**src/rtl/sdram_slot_arbiter.sv**
```systemverilog
// Time-slotted arbiter sharing the sdram CPU/loader port between the ioctl
// download writer, the Z80 bus and the TZX tape reader, one access per clkref slot.
module sdram_slot_arbiter #(
  parameter int ADDR_W     = 23,
  parameter int LAT        = 5,
  parameter int STARVE_MAX = 4
) (
  input  logic              clk_sys,
  input  logic              reset,
  input  logic              clkref,

  input  logic              dl_req,
  input  logic [ADDR_W-1:0] dl_addr,
  input  logic [7:0]        dl_din,
  output logic              dl_ack,

  input  logic              cpu_req,
  input  logic              cpu_we,
  input  logic [ADDR_W-1:0] cpu_addr,
  input  logic [7:0]        cpu_din,
  output logic [7:0]        cpu_dout,
  output logic              cpu_ack,

  input  logic              tape_req,
  input  logic [ADDR_W-1:0] tape_addr,
  output logic [7:0]        tape_dout,
  output logic              tape_ack,

  output logic [ADDR_W-1:0] sd_addr,
  output logic [7:0]        sd_din,
  output logic              sd_oe,
  output logic              sd_we,
  input  logic [7:0]        sd_dout,

  output logic [1:0]        grant
);

  // Handshake: each *_req is a level sampled only on clkref while the arbiter
  // is not mid-slot. A sample that wins starts exactly one access; the matching
  // *_ack is a single-cycle pulse LAT cycles after that clkref. Dropping req
  // after the grant does not cancel the access. A req still high at a later
  // clkref is a fresh access.

  localparam logic [1:0] S_IDLE = 2'd0;
  localparam logic [1:0] S_SLOT = 2'd1;
  localparam logic [1:0] S_DONE = 2'd2;

  localparam logic [1:0] G_NONE = 2'd0;
  localparam logic [1:0] G_DL   = 2'd1;
  localparam logic [1:0] G_CPU  = 2'd2;
  localparam logic [1:0] G_TAPE = 2'd3;

  localparam int              SC_W       = $clog2(STARVE_MAX + 1);
  localparam logic [SC_W-1:0] STARVE_LIM = SC_W'(STARVE_MAX);
  localparam logic [SC_W-1:0] SC_ONE     = SC_W'(1);
  localparam logic [2:0]      LAT_C      = 3'(LAT);

  logic [1:0]      state;
  logic [2:0]      lat_cnt;
  logic [SC_W-1:0] starve_cnt;
  logic            tape_boost;
  logic [1:0]      win;

  // Tape overtakes the CPU only once it has been passed over STARVE_MAX times.
  always_comb begin
    tape_boost = tape_req && (starve_cnt >= STARVE_LIM);
    win        = G_NONE;
    if (dl_req)
      win = G_DL;
    else if (tape_boost)
      win = G_TAPE;
    else if (cpu_req)
      win = G_CPU;
    else if (tape_req)
      win = G_TAPE;
  end

  always_ff @(posedge clk_sys or posedge reset) begin
    if (reset) begin
      state      <= S_IDLE;
      lat_cnt    <= 3'd0;
      starve_cnt <= '0;
      grant      <= G_NONE;
      sd_addr    <= '0;
      sd_din     <= 8'h00;
      sd_oe      <= 1'b0;
      sd_we      <= 1'b0;
      dl_ack     <= 1'b0;
      cpu_ack    <= 1'b0;
      tape_ack   <= 1'b0;
      cpu_dout   <= 8'h00;
      tape_dout  <= 8'h00;
    end else begin
      dl_ack   <= 1'b0;
      cpu_ack  <= 1'b0;
      tape_ack <= 1'b0;

      case (state)
        S_IDLE, S_DONE: begin
          if (clkref) begin
            if (!tape_req || win == G_TAPE)
              starve_cnt <= '0;
            else if (starve_cnt < STARVE_LIM)
              starve_cnt <= starve_cnt + SC_ONE;

            grant <= win;
            case (win)
              G_DL: begin
                sd_addr <= dl_addr;
                sd_din  <= dl_din;
                sd_we   <= 1'b1;
                sd_oe   <= 1'b0;
              end
              G_CPU: begin
                sd_addr <= cpu_addr;
                sd_din  <= cpu_din;
                sd_we   <= cpu_we;
                sd_oe   <= ~cpu_we;
              end
              G_TAPE: begin
                sd_addr <= tape_addr;
                sd_din  <= 8'h00;
                sd_we   <= 1'b0;
                sd_oe   <= 1'b1;
              end
              default: begin
                sd_we <= 1'b0;
                sd_oe <= 1'b0;
              end
            endcase

            if (win != G_NONE) begin
              state   <= S_SLOT;
              lat_cnt <= 3'd1;
            end else begin
              state <= S_IDLE;
            end
          end
        end

        S_SLOT: begin
          if (lat_cnt == LAT_C) begin
            case (grant)
              G_DL:  dl_ack <= 1'b1;
              G_CPU: begin
                cpu_ack <= 1'b1;
                if (sd_oe)
                  cpu_dout <= sd_dout;
              end
              G_TAPE: begin
                tape_ack  <= 1'b1;
                tape_dout <= sd_dout;
              end
              default: ;
            endcase
            state <= S_DONE;
          end else begin
            lat_cnt <= lat_cnt + 3'd1;
          end
        end

        default: state <= S_IDLE;
      endcase
    end
  end

`ifndef SYNTHESIS
  // A clkref before the data has come back means LAT is too long for the slot.
  clkref_in_slot: assert property (@(posedge clk_sys) disable iff (reset)
    !(state == S_SLOT && clkref && lat_cnt < LAT_C))
    else $error("clkref arrived before read latency elapsed");
`endif

endmodule

```
**config.mk**
```make
export PLATFORM = ihp-sg13g2
export DESIGN_NAME = sdram_slot_arbiter
export DESIGN_NICKNAME = d
export VERILOG_FILES = /design/src/rtl/sdram_slot_arbiter.sv
export SDC_FILE = /design/constraint.sdc
export NUM_CORES = 1
export LEC_CHECK = 0
export BUFFER_PORTS_ARGS = -buffer_cell sg13g2_buf_4
export CELL_PAD_IN_SITES_DETAIL_PLACEMENT = 2
export CELL_PAD_IN_SITES_GLOBAL_PLACEMENT = 2
export CORE_MARGIN = 20
export CORE_UTILIZATION = 29
export DETAILED_ROUTE_END_ITERATION = 12
export PLACE_DENSITY = 0.89
export SLEW_MARGIN = 25
export SYNTH_ARGS = -nofsm -noshare
export SYNTH_HDL_FRONTEND = slang
export SYNTH_SLANG_ARGS = --single-unit
```
**constraint.sdc**
```tcl
create_clock -name clk_sys -period 2 [get_ports clk_sys]
set_input_delay 0.2 -clock clk_sys [delete_from_list [all_inputs] [get_ports clk_sys]]
set_output_delay 0.2 -clock clk_sys [all_outputs]
set_load 0.1 [all_outputs]
```
-- Word level (Yosys, flattened, before mapping)
Index checks and enable logic that the tools add are counted.
- register bits: 62
- input bits: 100
- output and inout bits: 54
- word-level logic and storage cells: 74
- $add $sub $neg: 2
- $lt $le $gt $ge: 2
- eq/ne operators: 13
- muxes and demuxes: 27
- bitwise logic cells: 1
- reduce and logical (&&, ||, !) cells: 16
- operators by type and width (cell ; count):
    $pmux W23 S3 ; 1
    $pmux W8 S3 ; 1
    $mux W3 ; 5
    $mux W2 ; 6
    $eq A2 B2 Y1 const B ; 5
    $mux W1 ; 10
    $reduce_and A3 Y1 ; 3
    $ne A2 B2 Y1 const B ; 4
    $reduce_and A4 Y1 ; 2
    $add A3 B1 Y3 const B ; 2
    $eq A2 B1 Y1 const B ; 3
    $pmux W3 S2 ; 1
    $reduce_bool A2 Y1 ; 3
    $pmux W1 S2 ; 2
    $pmux W2 S2 ; 1
    $reduce_and A2 Y1 ; 2
    $eq A3 B3 Y1 const B ; 1
    $ge A3 B3 Y1 const B ; 1
    $lt A3 B3 Y1 const B ; 1
    $reduce_bool A3 Y1 ; 1
    $logic_not A2 Y1 ; 1
    $reduce_or A2 Y1 ; 1
    $logic_and A1 B1 Y1 ; 1
    $logic_not A1 Y1 ; 1
    other kinds (2) ; 2

-- Logic depth before layout (Yosys ltp)
Gate-level depths: netlist of run 1.
- depth in word-level cells: 8
- depth in mapped cells: 7
- mapped depth without buffers: 4

-- Worst setup path before layout of run 1
Ideal clock, no wire load.
- path kind: reg2reg
- start: register grant[1]
- end: register cpu_dout[0]
- library setup time: 126 ps
- arrival time: 1096 ps
- data required time: 1874 ps
- slack: 778 ps
- stages on the path, launching flop included: 6
- path buffers: 1
- period minus slack after synthesis: 1222 ps
- path through: dfrbpq_1 -> inv_1 -> nor4_2 -> and2_1 -> buf_8 -> mux2_1
- cells in the longest elaborated chain, start to end: 2
- ends and longest elaborated chain (what ; line ; source):
    from (decl) ; 35 ; output logic [1:0] grant
    from (signal assigned) ; 106 ; grant <= win;
    $eq A2 B2 Y1 ; 143 ; case (grant)
    $reduce_and A4 Y1 (no source line) ; - ;
    to (signal assigned) ; 148 ; cpu_dout <= sd_dout;
    to (decl) ; 21 ; output logic [7:0] cpu_dout,
Every way passes these cells.
A chain may end at the register's enable or synchronous reset.

-- Final worst setup path of run 1
- start: input port clkref
- end: register sd_addr[20]
- cells in the longest elaborated chain, start to end: 1
- ends and longest elaborated chain (what ; line ; source):
    from (decl) ; 10 ; input logic clkref,
    $reduce_and A3 Y1 (no source line) ; - ;
    to (signal assigned) ; 109 ; sd_addr <= dl_addr;
    to (signal assigned) ; 115 ; sd_addr <= cpu_addr;
    to (signal assigned) ; 121 ; sd_addr <= tape_addr;
    to (decl) ; 29 ; output logic [ADDR_W-1:0] sd_addr,
Every way passes these cells.

==> reports/qor.yml, run 1 <==
route:
  wl_metal2_um: 9650
  finalWirelength_um: 17100
  wl_per_cell_um: 36.4
  drc_errors: 0
  firstDrtPassIters: 4
  vias: 2771
  drtIter0Drc: 93
  wl_metal3_um: 7420
  ant_nets: 0
  via_per_inst: 5.88
  wl_metal4_um: 76
timing:
  slew_headroom_pct: 88.4
  finalSetupTns_ns: 0
  finalHoldViolations: 0
  rsz0062_at_grt: "no"
  drv_fanout: 1
  report.final.slew_viol_count: 0
  worst_pin_slew_ns: 0.290
  setup_viol: 0
  fin_worst_skew_ns: 0.00392
  max_freq_mhz: 723
  min_period_over_period_pct: 69.2
  period_needed_ns: 1.38
cells_and_area:
  final_cell_area_sq_um: 7900
  finalNetCount: 571
  drive_above_1_share_pct: 36.9
  synthToLayoutAreaGrowth_pct: 52.5
  finalNonFillerCells: 471
  insertedDiodeCount: 0
logic_synthesis:
  seq_area_frac_synth_pct: 58.6
  synth_top_area_cell: "dfrbpq_1"
  yosys-top-cells-area: "dfrbpq_1 (59%), a22oi_1 (12%), mux2_1 (6.0%)"
  ys_warn_count: 1
  syn_area_sq_um: 5180
  synth_ff_type: "dfrbpq_1"
  ys_types: 25
  syn_inst: 280
  synth_nets: 380
  synth.avg_cell_area_sq_um: 18.5
  synth.top_cell.area_share_pct: 58.6
  synth_seq_cells: 62
  synth_common_cells: "dfrbpq_1 (62), a22oi_1 (56), inv_1 (32)"
  synth.most_common_cell: "dfrbpq_1"
global_routing:
  grt_start_max_net_pins: 17
  grt_pass1_wl_um: 25600
  grt_overflow_total: 0
  antenna_found_initial: 0
  track_usage_pct: 7.77
  grt_pass1_vias: 3145
clock_tree:
  cts_inserted_buffers: 17
  clock_path_buffers: 2
  clock_latency_ns: 0.33
  cts_resized: 0
  cts_setup_buffers: 0
  htree_levels: 4
  tritoncts: "done"
  clock-sinks: 62
  cts_root_buf: "buf_4"
  clk_pin_slew_worst_paths_ns: 0.03
  cts_hold_buf: 0
floorplan:
  core_area_sq_um: 17100
  start_util_pct: 30.2
  rows: 34
  dieArea_sq_um: 30200
  fp.dieH_um: 174
  boundaryPins: 154
  tap_cells: 0
  die_w_um: 174
worst_hold_path:
  hold_class: "in2reg"
critical_path:
  critPathLaunchType: "input port"
  reg2reg_to: "tape_dout[2]"
  reg2reg_from: "lat_cnt[1]"
  cp_data_arrival_time_ns: 1.59
  reg2reg_slack_ns: 0.64
  cp-end-kind: "flip-flop"
  rr_worst_depth: 4
  crit_fanout: 8
  crit_required_ns: 2.21
  cp-startpoint: "clkref"
  cp-endpoint: "sd_addr[20]"
  crit_type: "in2reg"
placement:
  routabilityCongestion: 0.602
  dp.cells: 451
  dp.final_hpwl_um: 14200
  port_buffers: 153
  placed_area_sq_um: 7480
run_status:
  violations: "max-fanout violations"
  outcome: "finished, violations left"
pwr:
  ir_worst_vdd_v: 0.00624
  p_leak_uw: 0.636
  cellPowerDensity_nw_per_um2: 827
flow_run:
  maxCapViolCount: 0
per-stage QoR:
| step | power, uW | hold WS (ns) | setup slack (ns) | utilization, % |
|---|---|---|---|---|
| 3_5_place_dp | 5590 | 0.285 | 0.592 | 43.6 |
| 6_report | 6540 | 0.0607 | 0.616 | 46.1 |
| 2_1_floorplan | 4640 | 0.281 | 0.505 | - |
| 5_1_grt | 6780 | 0.0293 | 0.482 | 46.1 |
| 3_3_place_gp | 5500 | 0.277 | 0.708 | 43.6 |
| 4_1_cts | 6590 | 0.0151 | 0.629 | 46.0 |
how the worst min path moves through the flow:
| stage | depth (start not counted) | startpoint | end |
|---|---|---|---|
| after floorplan | 1 | clkref | state[1] |
| after global placement | 2 | sd_din[1] | sd_din[1] |
| after detailed placement | 2 | sd_din[6] | sd_din[6] |
| after CTS | 2 | clkref | state[1] |
| after global routing | 2 | sd_dout[5] | cpu_dout[5] |
| final | 2 | sd_dout[5] | cpu_dout[5] |
flip-flops by register name (all words and copies together), names as in the netlist:
signal	cells
tape_dout	8
sd_we	1
starve_cnt	3
grant	2
lat_cnt	3
cpu_dout	8
cpu_ack	1
sd_oe	1
tape_ack	1
dl_ack	1
sd_addr	23
sd_din	8
state	2
cells in the final DEF, fill, tap and decap left out, types with 5 or more instances in the layout:
master and instances:
a21oi_1 28, mux2_1 17, inv_1 34, buf_8 16, nand2b_1 5, nor3_1 5
o21ai_1 17, buf_1 37, buf_4 154, nand2_1 16, dfrbpq_1 62, a22oi_1 56
layout make-up:
| class | instances | area (sq um) |
|---|---|---|
| Clock buffer | 17 | 392 |
| Clock inverter | 2 | 10.9 |
| Fill cell | 1092 | 9250 |
| Inverter | 32 | 174 |
| Multi-Input combinational cell | 166 | 1770 |
| Sequential cell | 62 | 3040 |
| Timing Repair Buffer | 192 | 2510 |
kinds of logic (layout without fill, tap and decap cells):
| group | count (synthesis) | in the layout | share of synthesized area [%] |
|---|---|---|---|
| buffers and inverters | 52 | 243 | 7.22 |
| flip-flops | 62 | 62 | 58.6 |
| AND/OR/NAND/NOR | 46 | 46 | 8.09 |
| AO/OA/AOI/OAI | 103 | 103 | 20.1 |
| multiplexers | 17 | 17 | 5.95 |
worst max-delay path, stage by stage:
cell           delay (ns)
dlygate4sd3_1        0.35
buf_4                0.10
nor2b_1              0.17
nand2b_1             0.25
buf_1                0.20
buf_1                0.17
a21oi_1              0.10
a22oi_1              0.06
report_power, final:
part	internal [uW]	total (uW)	switching, uW
sequential	2400	2630	229
clock	605	979	373
combinational	816	2930	2110
total	3820	6540	2720
per-layer routing:
layer / vias up / track usage (%) / part of all wire [%]
Metal2: 1316 / 20.4 / 56
Metal5: - / 0 / 0
Metal3: 16 / 11.7 / 43
Metal1: 1439 / - / -
Metal4: 0 / 0 / 0.44
Power figures use the tool's default switching activity.
==> run 2, diff against run 1 <==
--- a/config.mk
+++ b/config.mk
@@ -9,9 +9,9 @@
 export CELL_PAD_IN_SITES_DETAIL_PLACEMENT = 2
 export CELL_PAD_IN_SITES_GLOBAL_PLACEMENT = 2
 export CORE_MARGIN = 20
-export CORE_UTILIZATION = 29
+export CORE_UTILIZATION = 27
 export DETAILED_ROUTE_END_ITERATION = 12
-export PLACE_DENSITY = 0.89
+export PLACE_DENSITY = 0.88
 export SLEW_MARGIN = 25
 export SYNTH_ARGS = -nofsm -noshare
 export SYNTH_HDL_FRONTEND = slang
==> constraint.sdc (replaced) <==
create_clock -name clk_sys -period 1.15 [get_ports clk_sys]
set_input_delay 0.115 -clock clk_sys [delete_from_list [all_inputs] [get_ports clk_sys]]
set_output_delay 0.115 -clock clk_sys [all_outputs]
set_load 0.1 [all_outputs]
==> run 2 against run 1 <==
Effect of this change: the flow still finishes with violations (max-fanout violations); utilization grew 2.1 points; sequential cell count stayed put; count of clock-buffer cells in the layout is 12 higher; sequential power increased by 75%; clock skew increased by 0.00050 ns; combinational power is 80% higher; register-to-register slack got worse by 0.58 ns; hold slack worse by 0.053 ns; critical path type unchanged; highest routed layer unchanged.
==> reports/qor.yml, run 2 (synthesis results as in run 1) <==
cells_and_area:
  layout_common_cells: "buf_4 (157), dfrbpq_1 (59), a22oi_1 (56)"
  mostFrequentLayoutCell: "buf_4"
  finalNetCount: 619  # +8.4%
  drive_above_1_share_pct: 37.5  # +0.53 points
  top_register: "sd_addr"
  nFillCells: 1118  # +2.4%
  finalNonFillerCells: 531  # +13%
  final_cell_area_sq_um: 8810  # +12%
  insertedDiodeCount: 0  # unchanged
  largest_reg_flops: 23  # unchanged
  synthToLayoutAreaGrowth_pct: 70.0
timing:
  setup_viol: 0  # unchanged
  rsz0062_at_grt: "yes"
  drv_fanout: 1  # unchanged
  max_freq_mhz: 906
  fin_worst_skew_ns: 0.00442  # +0.000503 ns
  min_period_over_period_pct: 96.0
  slew_headroom_pct: 90.7  # +2.3 points
  report.final.slew_viol_count: 0  # unchanged
  worst_pin_slew_ns: 0.232  # -0.0583 ns
  finalHoldViolations: 0  # unchanged
  period_needed_ns: 1.10
route:
  top_layer: "Metal4"
  drtIter0Drc: 151  # +62%
  drc_errors: 0  # unchanged
  via_per_inst: 5.61  # -4.6%
  finalWirelength_um: 19000  # +11%
  firstDrtPassIters: 4  # unchanged
  ant_nets: 0  # unchanged
  vias: 2979  # +7.5%
  wl_metal3_um: 7970  # +7.4%
  wl_metal2_um: 10800  # +12%
  wl_metal4_um: 161  # +110%
  wl_per_cell_um: 35.7  # -1.9%
clock_tree:
  cts_root_buf: "buf_4"
  tritoncts: "done"
  clk_pin_slew_worst_paths_ns: 0.03  # about the same
  clock_latency_ns: 0.33  # about the same
  cts_inserted_buffers: 17  # unchanged
  htree_levels: 4  # unchanged
  clock-sinks: 62  # unchanged
  clock_path_buffers: 2  # unchanged
critical_path:
  crit_type: "in2reg"
  cp_data_arrival_time_ns: 1.30  # -0.29 ns
  cpLargestDelayFamily: "buffers and inverters"
  critPathLaunchType: "input port"
  crit_chain: "dlygate4sd3_1 > buf_4 > nor3_1 > nand2b_1 > buf_2 > buf_4 > a21oi_1 > a22oi_1"
  reg2reg_slack_ns: 0.06  # -0.58 ns
  crit_required_ns: 1.34  # -0.87 ns
  slowest_stage: "dlygate4sd3_1"
  path_common_cell: "buf_4"
  crit_buf_inv: 4  # unchanged
  crit_fanout: 8  # unchanged
  cp-end-kind: "flip-flop"
  critPathMaxStageDelay_ns: 0.38  # +0.03 ns
floorplan:
  start_util_pct: 28.3  # -1.9 points
  fp.dieH_um: 179  # +2.8%
  core_area_sq_um: 18300  # +6.6%
  rows: 35  # +2.9%
  dieArea_sq_um: 31900  # +5.7%
  boundaryPins: 154  # unchanged
  die_w_um: 179  # +2.8%
  tap_cells: 0  # unchanged
run_status:
  violations: "max-fanout violations"
  outcome: "finished, violations left"
global_routing:
  antenna_found_initial: 0  # unchanged
  grt_start_max_net_pins: 17  # unchanged
  track_usage_pct: 8.06  # +0.28 points
  grt_overflow_total: 0  # unchanged
  grt_pass1_wl_um: 27500  # +7.5%
  grt_pass1_vias: 3337  # +6.1%
pwr:
  sw_frac_of_total_pct: 41.0  # -0.52 points
  p_clk_share_pct: 15.6  # +0.6 points
  seq_power_share_pct: 39.3  # -0.9 points
  p_comb_share_pct: 45.1  # +0.3 points
  p_int_uw: 6890  # +80%
  p_switching_uw: 4790  # +77%
  cellPowerDensity_nw_per_um2: 1330  # +60%
  p_leak_uw: 0.668  # +5.0%
  ir_worst_vdd_v: 0.0211  # +240%
placement:
  port_buffers: 153  # unchanged
  dp.cells: 454  # +0.67%
  dp.final_hpwl_um: 14100  # -0.67%
  routabilityCongestion: 0.599  # -0.47%
  placed_area_sq_um: 7540  # +0.85%
flow_run:
  maxCapViolCount: 0  # unchanged
worst_hold_path:
  hold_class: "in2reg"
-- run 2: path summary, 6_finish.rpt --
kind                                     from           to  depth (start not counted)
worst max-delay path                   dl_req   sd_addr[2]                          8
worst min-delay path             cpu_addr[20]  sd_addr[20]                          3
worst max register to register  starve_cnt[2]   sd_addr[2]                          6
worst min register to register      sd_din[2]    sd_din[2]                          2
max in group asynchronous               reset     grant[1]                          4
min in group asynchronous               reset    sd_din[1]                          2
-- run 2: cell type report --
type,instances,area [sq um],area share [%]
Sequential cell,62,3040,34.5
Clock inverter,2,10.9,0.124
Inverter,32,176,2.00
Timing Repair Buffer,240,3330,37.8
Multi-Input combinational cell,166,1770,20.1
Clock buffer,29,479,5.44
-- run 2: timing repair --
item | in CTS | in global routing
hold buffers | 38 | 7
pin swaps | 0 | 2
endpoints found under the hold margin | 39 | 6
resized for setup | 2 | 13
setup buffers | 0 | 1
endpoints found under the setup margin | 9 | 40
-- run 2: metrics by stage --
step | hold slack (ns) | setup slack [ns] | setup TNS, ns | total power, uW | util (%)
3_3_place_gp | 0.276 | 0.0533 | 0 | 9590 | 41.3
6_report | 0.00787 | 0.0458 | 0 | 11700 | 48.2
4_1_cts | 0.000435 | 0.0217 | 0 | 11700 | 47.3
3_5_place_dp | 0.284 | -0.0297 | -0.182 | 9760 | 41.3
5_1_grt | 0.000205 | -0.0144 | -0.0490 | 12200 | 48.2
2_1_floorplan | 0.196 | 0.105 | 0 | 8070 | -
-- run 2: tightest hold or removal path: cells and delay by family --
kind                   cells  cell delay, ns
AO/OA/AOI/OAI              2            0.13
buffers and inverters      1            0.06
-- run 2: power by group through the flow --
stage          Clock, uW  Sequential, uW  Combinational (uW)
5_1_grt             1960            4680                5510
4_1_cts             1860            4600                5250
2_1_floorplan          0            7160                 907
3_5_place_dp           0            4610                5150
6_report            1830            4590                5270
3_3_place_gp           0            4570                5030
-- run 2: layer usage --
metal | global-route usage, % | vias to the layer above
Metal1 | - | 1542
Metal2 | 21.3 | 1408
Metal3 | 12.0 | 29
Metal4 | 0 | 0
Metal5 | 0 | -
==> run 3, diff against run 2 <==
--- a/config.mk
+++ b/config.mk
@@ -11,6 +11,7 @@
 export CORE_MARGIN = 20
 export CORE_UTILIZATION = 27
 export DETAILED_ROUTE_END_ITERATION = 12
+export GPL_TIMING_DRIVEN = 0
 export PLACE_DENSITY = 0.88
 export SLEW_MARGIN = 25
 export SYNTH_ARGS = -nofsm -noshare
==> run 3 against run 2 <==
Effect of this change: the flow still finishes with violations (max-fanout violations); hold slack better by 0.0023 ns; cell count up 5.8%; sequential power is essentially flat; sequential share of layout area down 1.4 points.
==> reports/qor.yml, run 3 (synthesis results as in run 1) <==
route:
  drc_errors: 0  # unchanged
  top_layer: "Metal5"
  drtIter0Drc: 144  # -4.6%
  finalWirelength_um: 20400  # +7.4%
  wl_per_cell_um: 36.2  # +1.5%
  via_per_inst: 5.68  # +1.2%
  wl_metal2_um: 11500  # +5.9%
  vias: 3191  # +7.1%
  wl_metal4_um: 338  # +110%
  ant_nets: 0  # unchanged
  firstDrtPassIters: 4  # unchanged
  wl_metal3_um: 8560  # +7.4%
timing:
  fin_worst_skew_ns: 0.00317  # -0.00126 ns
  fin_ws_ns: 0.0520  # +0.00623 ns
  report.final.slew_viol_count: 0  # unchanged
  min_period_over_period_pct: 95.5  # -0.54 points
  drv_fanout: 1  # unchanged
  timing.hold.ws_ns: 0.0102  # +0.00229 ns
  period_needed_ns: 1.10  # -0.00623 ns
  slew_headroom_pct: 89.7  # -1.0 points
  setup_viol: 0  # unchanged
  max_freq_mhz: 911  # +0.57%
  finalHoldViolations: 0  # unchanged
  worst_pin_slew_ns: 0.258  # +0.0261 ns
cells_and_area:
  multi_input_area_sq_um: 1770  # unchanged
  layout_common_cells: "buf_4 (161), a22oi_1 (56), dfrbpq_1 (56)"
  synthToLayoutAreaGrowth_pct: 77.5
  drive_above_1_share_pct: 37.4  # -0.11 points
  top_register: "sd_addr"
  largest_reg_flops: 23  # unchanged
  regArea_sq_um: 3050  # +0.18%
  finalNetCount: 649  # +4.8%
  finalNonFillerCells: 562  # +5.8%
  nFillCells: 1119  # +0.089%
  mostFrequentLayoutCell: "buf_4"
  final_cell_area_sq_um: 9200  # +4.4%
  insertedDiodeCount: 0  # unchanged
critical_path:
  critPathLaunchType: "flip-flop"
  cp-startpoint: "lat_cnt[2]"
  reg2reg_slack_ns: 0.05  # about the same
  crit_buf_inv: 2  # -2
  cp-endpoint: "cpu_dout[1]"
  crit_required_ns: 1.36  # +0.02 ns
  crit_fanout: 8  # unchanged
  cpLargestDelayFamily: "simple AND/OR/NAND/NOR gates"
  slowest_stage: "dfrbpq_2"
  cp_data_arrival_time_ns: 1.31  # about the same
  path_depth: 6  # -2
  rr_worst_depth: 6  # unchanged
  reg2reg_from: "lat_cnt[2]"
  crit_chain: "nand3b_1 > buf_2 > nor4_2 > and2_1 > buf_8 > mux2_1"
  reg2reg_to: "cpu_dout[1]"
  cp-end-kind: "flip-flop"
  crit_type: "reg2reg"
  critPathMaxStageDelay_ns: 0.21  # -0.17 ns
floorplan:
  tap_cells: 0  # unchanged
  fp.dieH_um: 179  # unchanged
  core_area_sq_um: 18300  # unchanged
  dieArea_sq_um: 31900  # unchanged
  boundaryPins: 154  # unchanged
  rows: 35  # unchanged
  start_util_pct: 28.3  # unchanged
  die_w_um: 179  # unchanged
run_status:
  outcome: "finished, violations left"
  violations: "max-fanout violations"
global_routing:
  grt_pass1_wl_um: 29700  # +8.0%
  antenna_found_initial: 0  # unchanged
  track_usage_pct: 8.66  # +0.61 points
  grt_pass1_vias: 3543  # +6.2%
  grt_overflow_total: 0  # unchanged
  grt_start_max_net_pins: 17  # unchanged
placement:
  placed_area_sq_um: 7600  # +0.70%
  dp.cells: 460  # +1.3%
  routabilityCongestion: 0.594  # -0.88%
  dp.final_hpwl_um: 14800  # +5.5%
  port_buffers: 152  # -0.65%
  place_ws_ns: -0.492  # -0.462 ns
pwr:
  cellPowerDensity_nw_per_um2: 1290  # -2.5%
  p_leak_uw: 0.651  # -2.6%
  ir_worst_vdd_v: 0.0291  # +38%
clock_tree:
  cts_root_buf: "buf_4"
  clock-sinks: 62  # unchanged
  htree_levels: 4  # unchanged
  clock_path_buffers: 2  # unchanged
  cts_inserted_buffers: 17  # unchanged
  tritoncts: "done"
  clk_pin_slew_worst_paths_ns: 0.03  # about the same
  clock_latency_ns: 0.33  # about the same
flow_run:
  maxCapViolCount: 0  # unchanged
worst_hold_path:
  hold_class: "in2reg"
## run 3: timing repair
item                                    in CTS  in global routing
resized for setup                           12                 21
setup buffers                                4                 10
hold buffers                                51                  4
endpoints found under the hold margin       41                  4
endpoints found under the setup margin      42                 48
pin swaps                                    0                  4
## run 3: how the worst min path moves through the flow
stage	cells after the start	startpoint	end
after detailed placement	1	grant[0]	cpu_ack
after global routing	3	dl_addr[19]	sd_addr[19]
after floorplan	1	clkref	state[1]
final	3	tape_req	grant[0]
after CTS	3	dl_addr[15]	sd_addr[15]
after global placement	1	grant[0]	cpu_ack
## run 3: layer usage
metal	track usage, %	up-vias
Metal2	22.5	1548
Metal4	0.301	2
Metal5	0	-
Metal3	13.0	40
Metal1	-	1601
## run 3: metrics by stage
stage	util [%]	TNS (ns)	total power [uW]
final	50.3	0	11900
after global routing	50.3	-0.0152	12400
after CTS	49.1	0	11800
after detailed placement	41.5	-15.05	9790
after global placement	40.4	-1.45	9580
after floorplan	-	0	8070
## run 3: worst reg2reg max path, delay by kind of cell, from the launching register on
kind | cells | stage delay, ns
AND/OR/NAND/NOR | 3 | 0.39
buffers and inverters | 2 | 0.21
flip-flops | 1 | 0.21
multiplexers | 1 | 0.16
## run 3: area by class of cell
cell class,instances,share of cell area (%)
plain buffers,20,2.23
clock buffers,30,5.29
clock inverters,2,0.118
inverters,32,1.91
multi-input cells,166,19.3
flip-flops and latches,62,33.1
repair buffers,250,38.0
## run 3: report_power, final
part | total, uW | switching, uW | internal [uW]
registers | 4590 | 404 | 4190
logic | 5440 | 3790 | 1640
clock network | 1870 | 690 | 1180
total | 11900 | 4890 | 7010
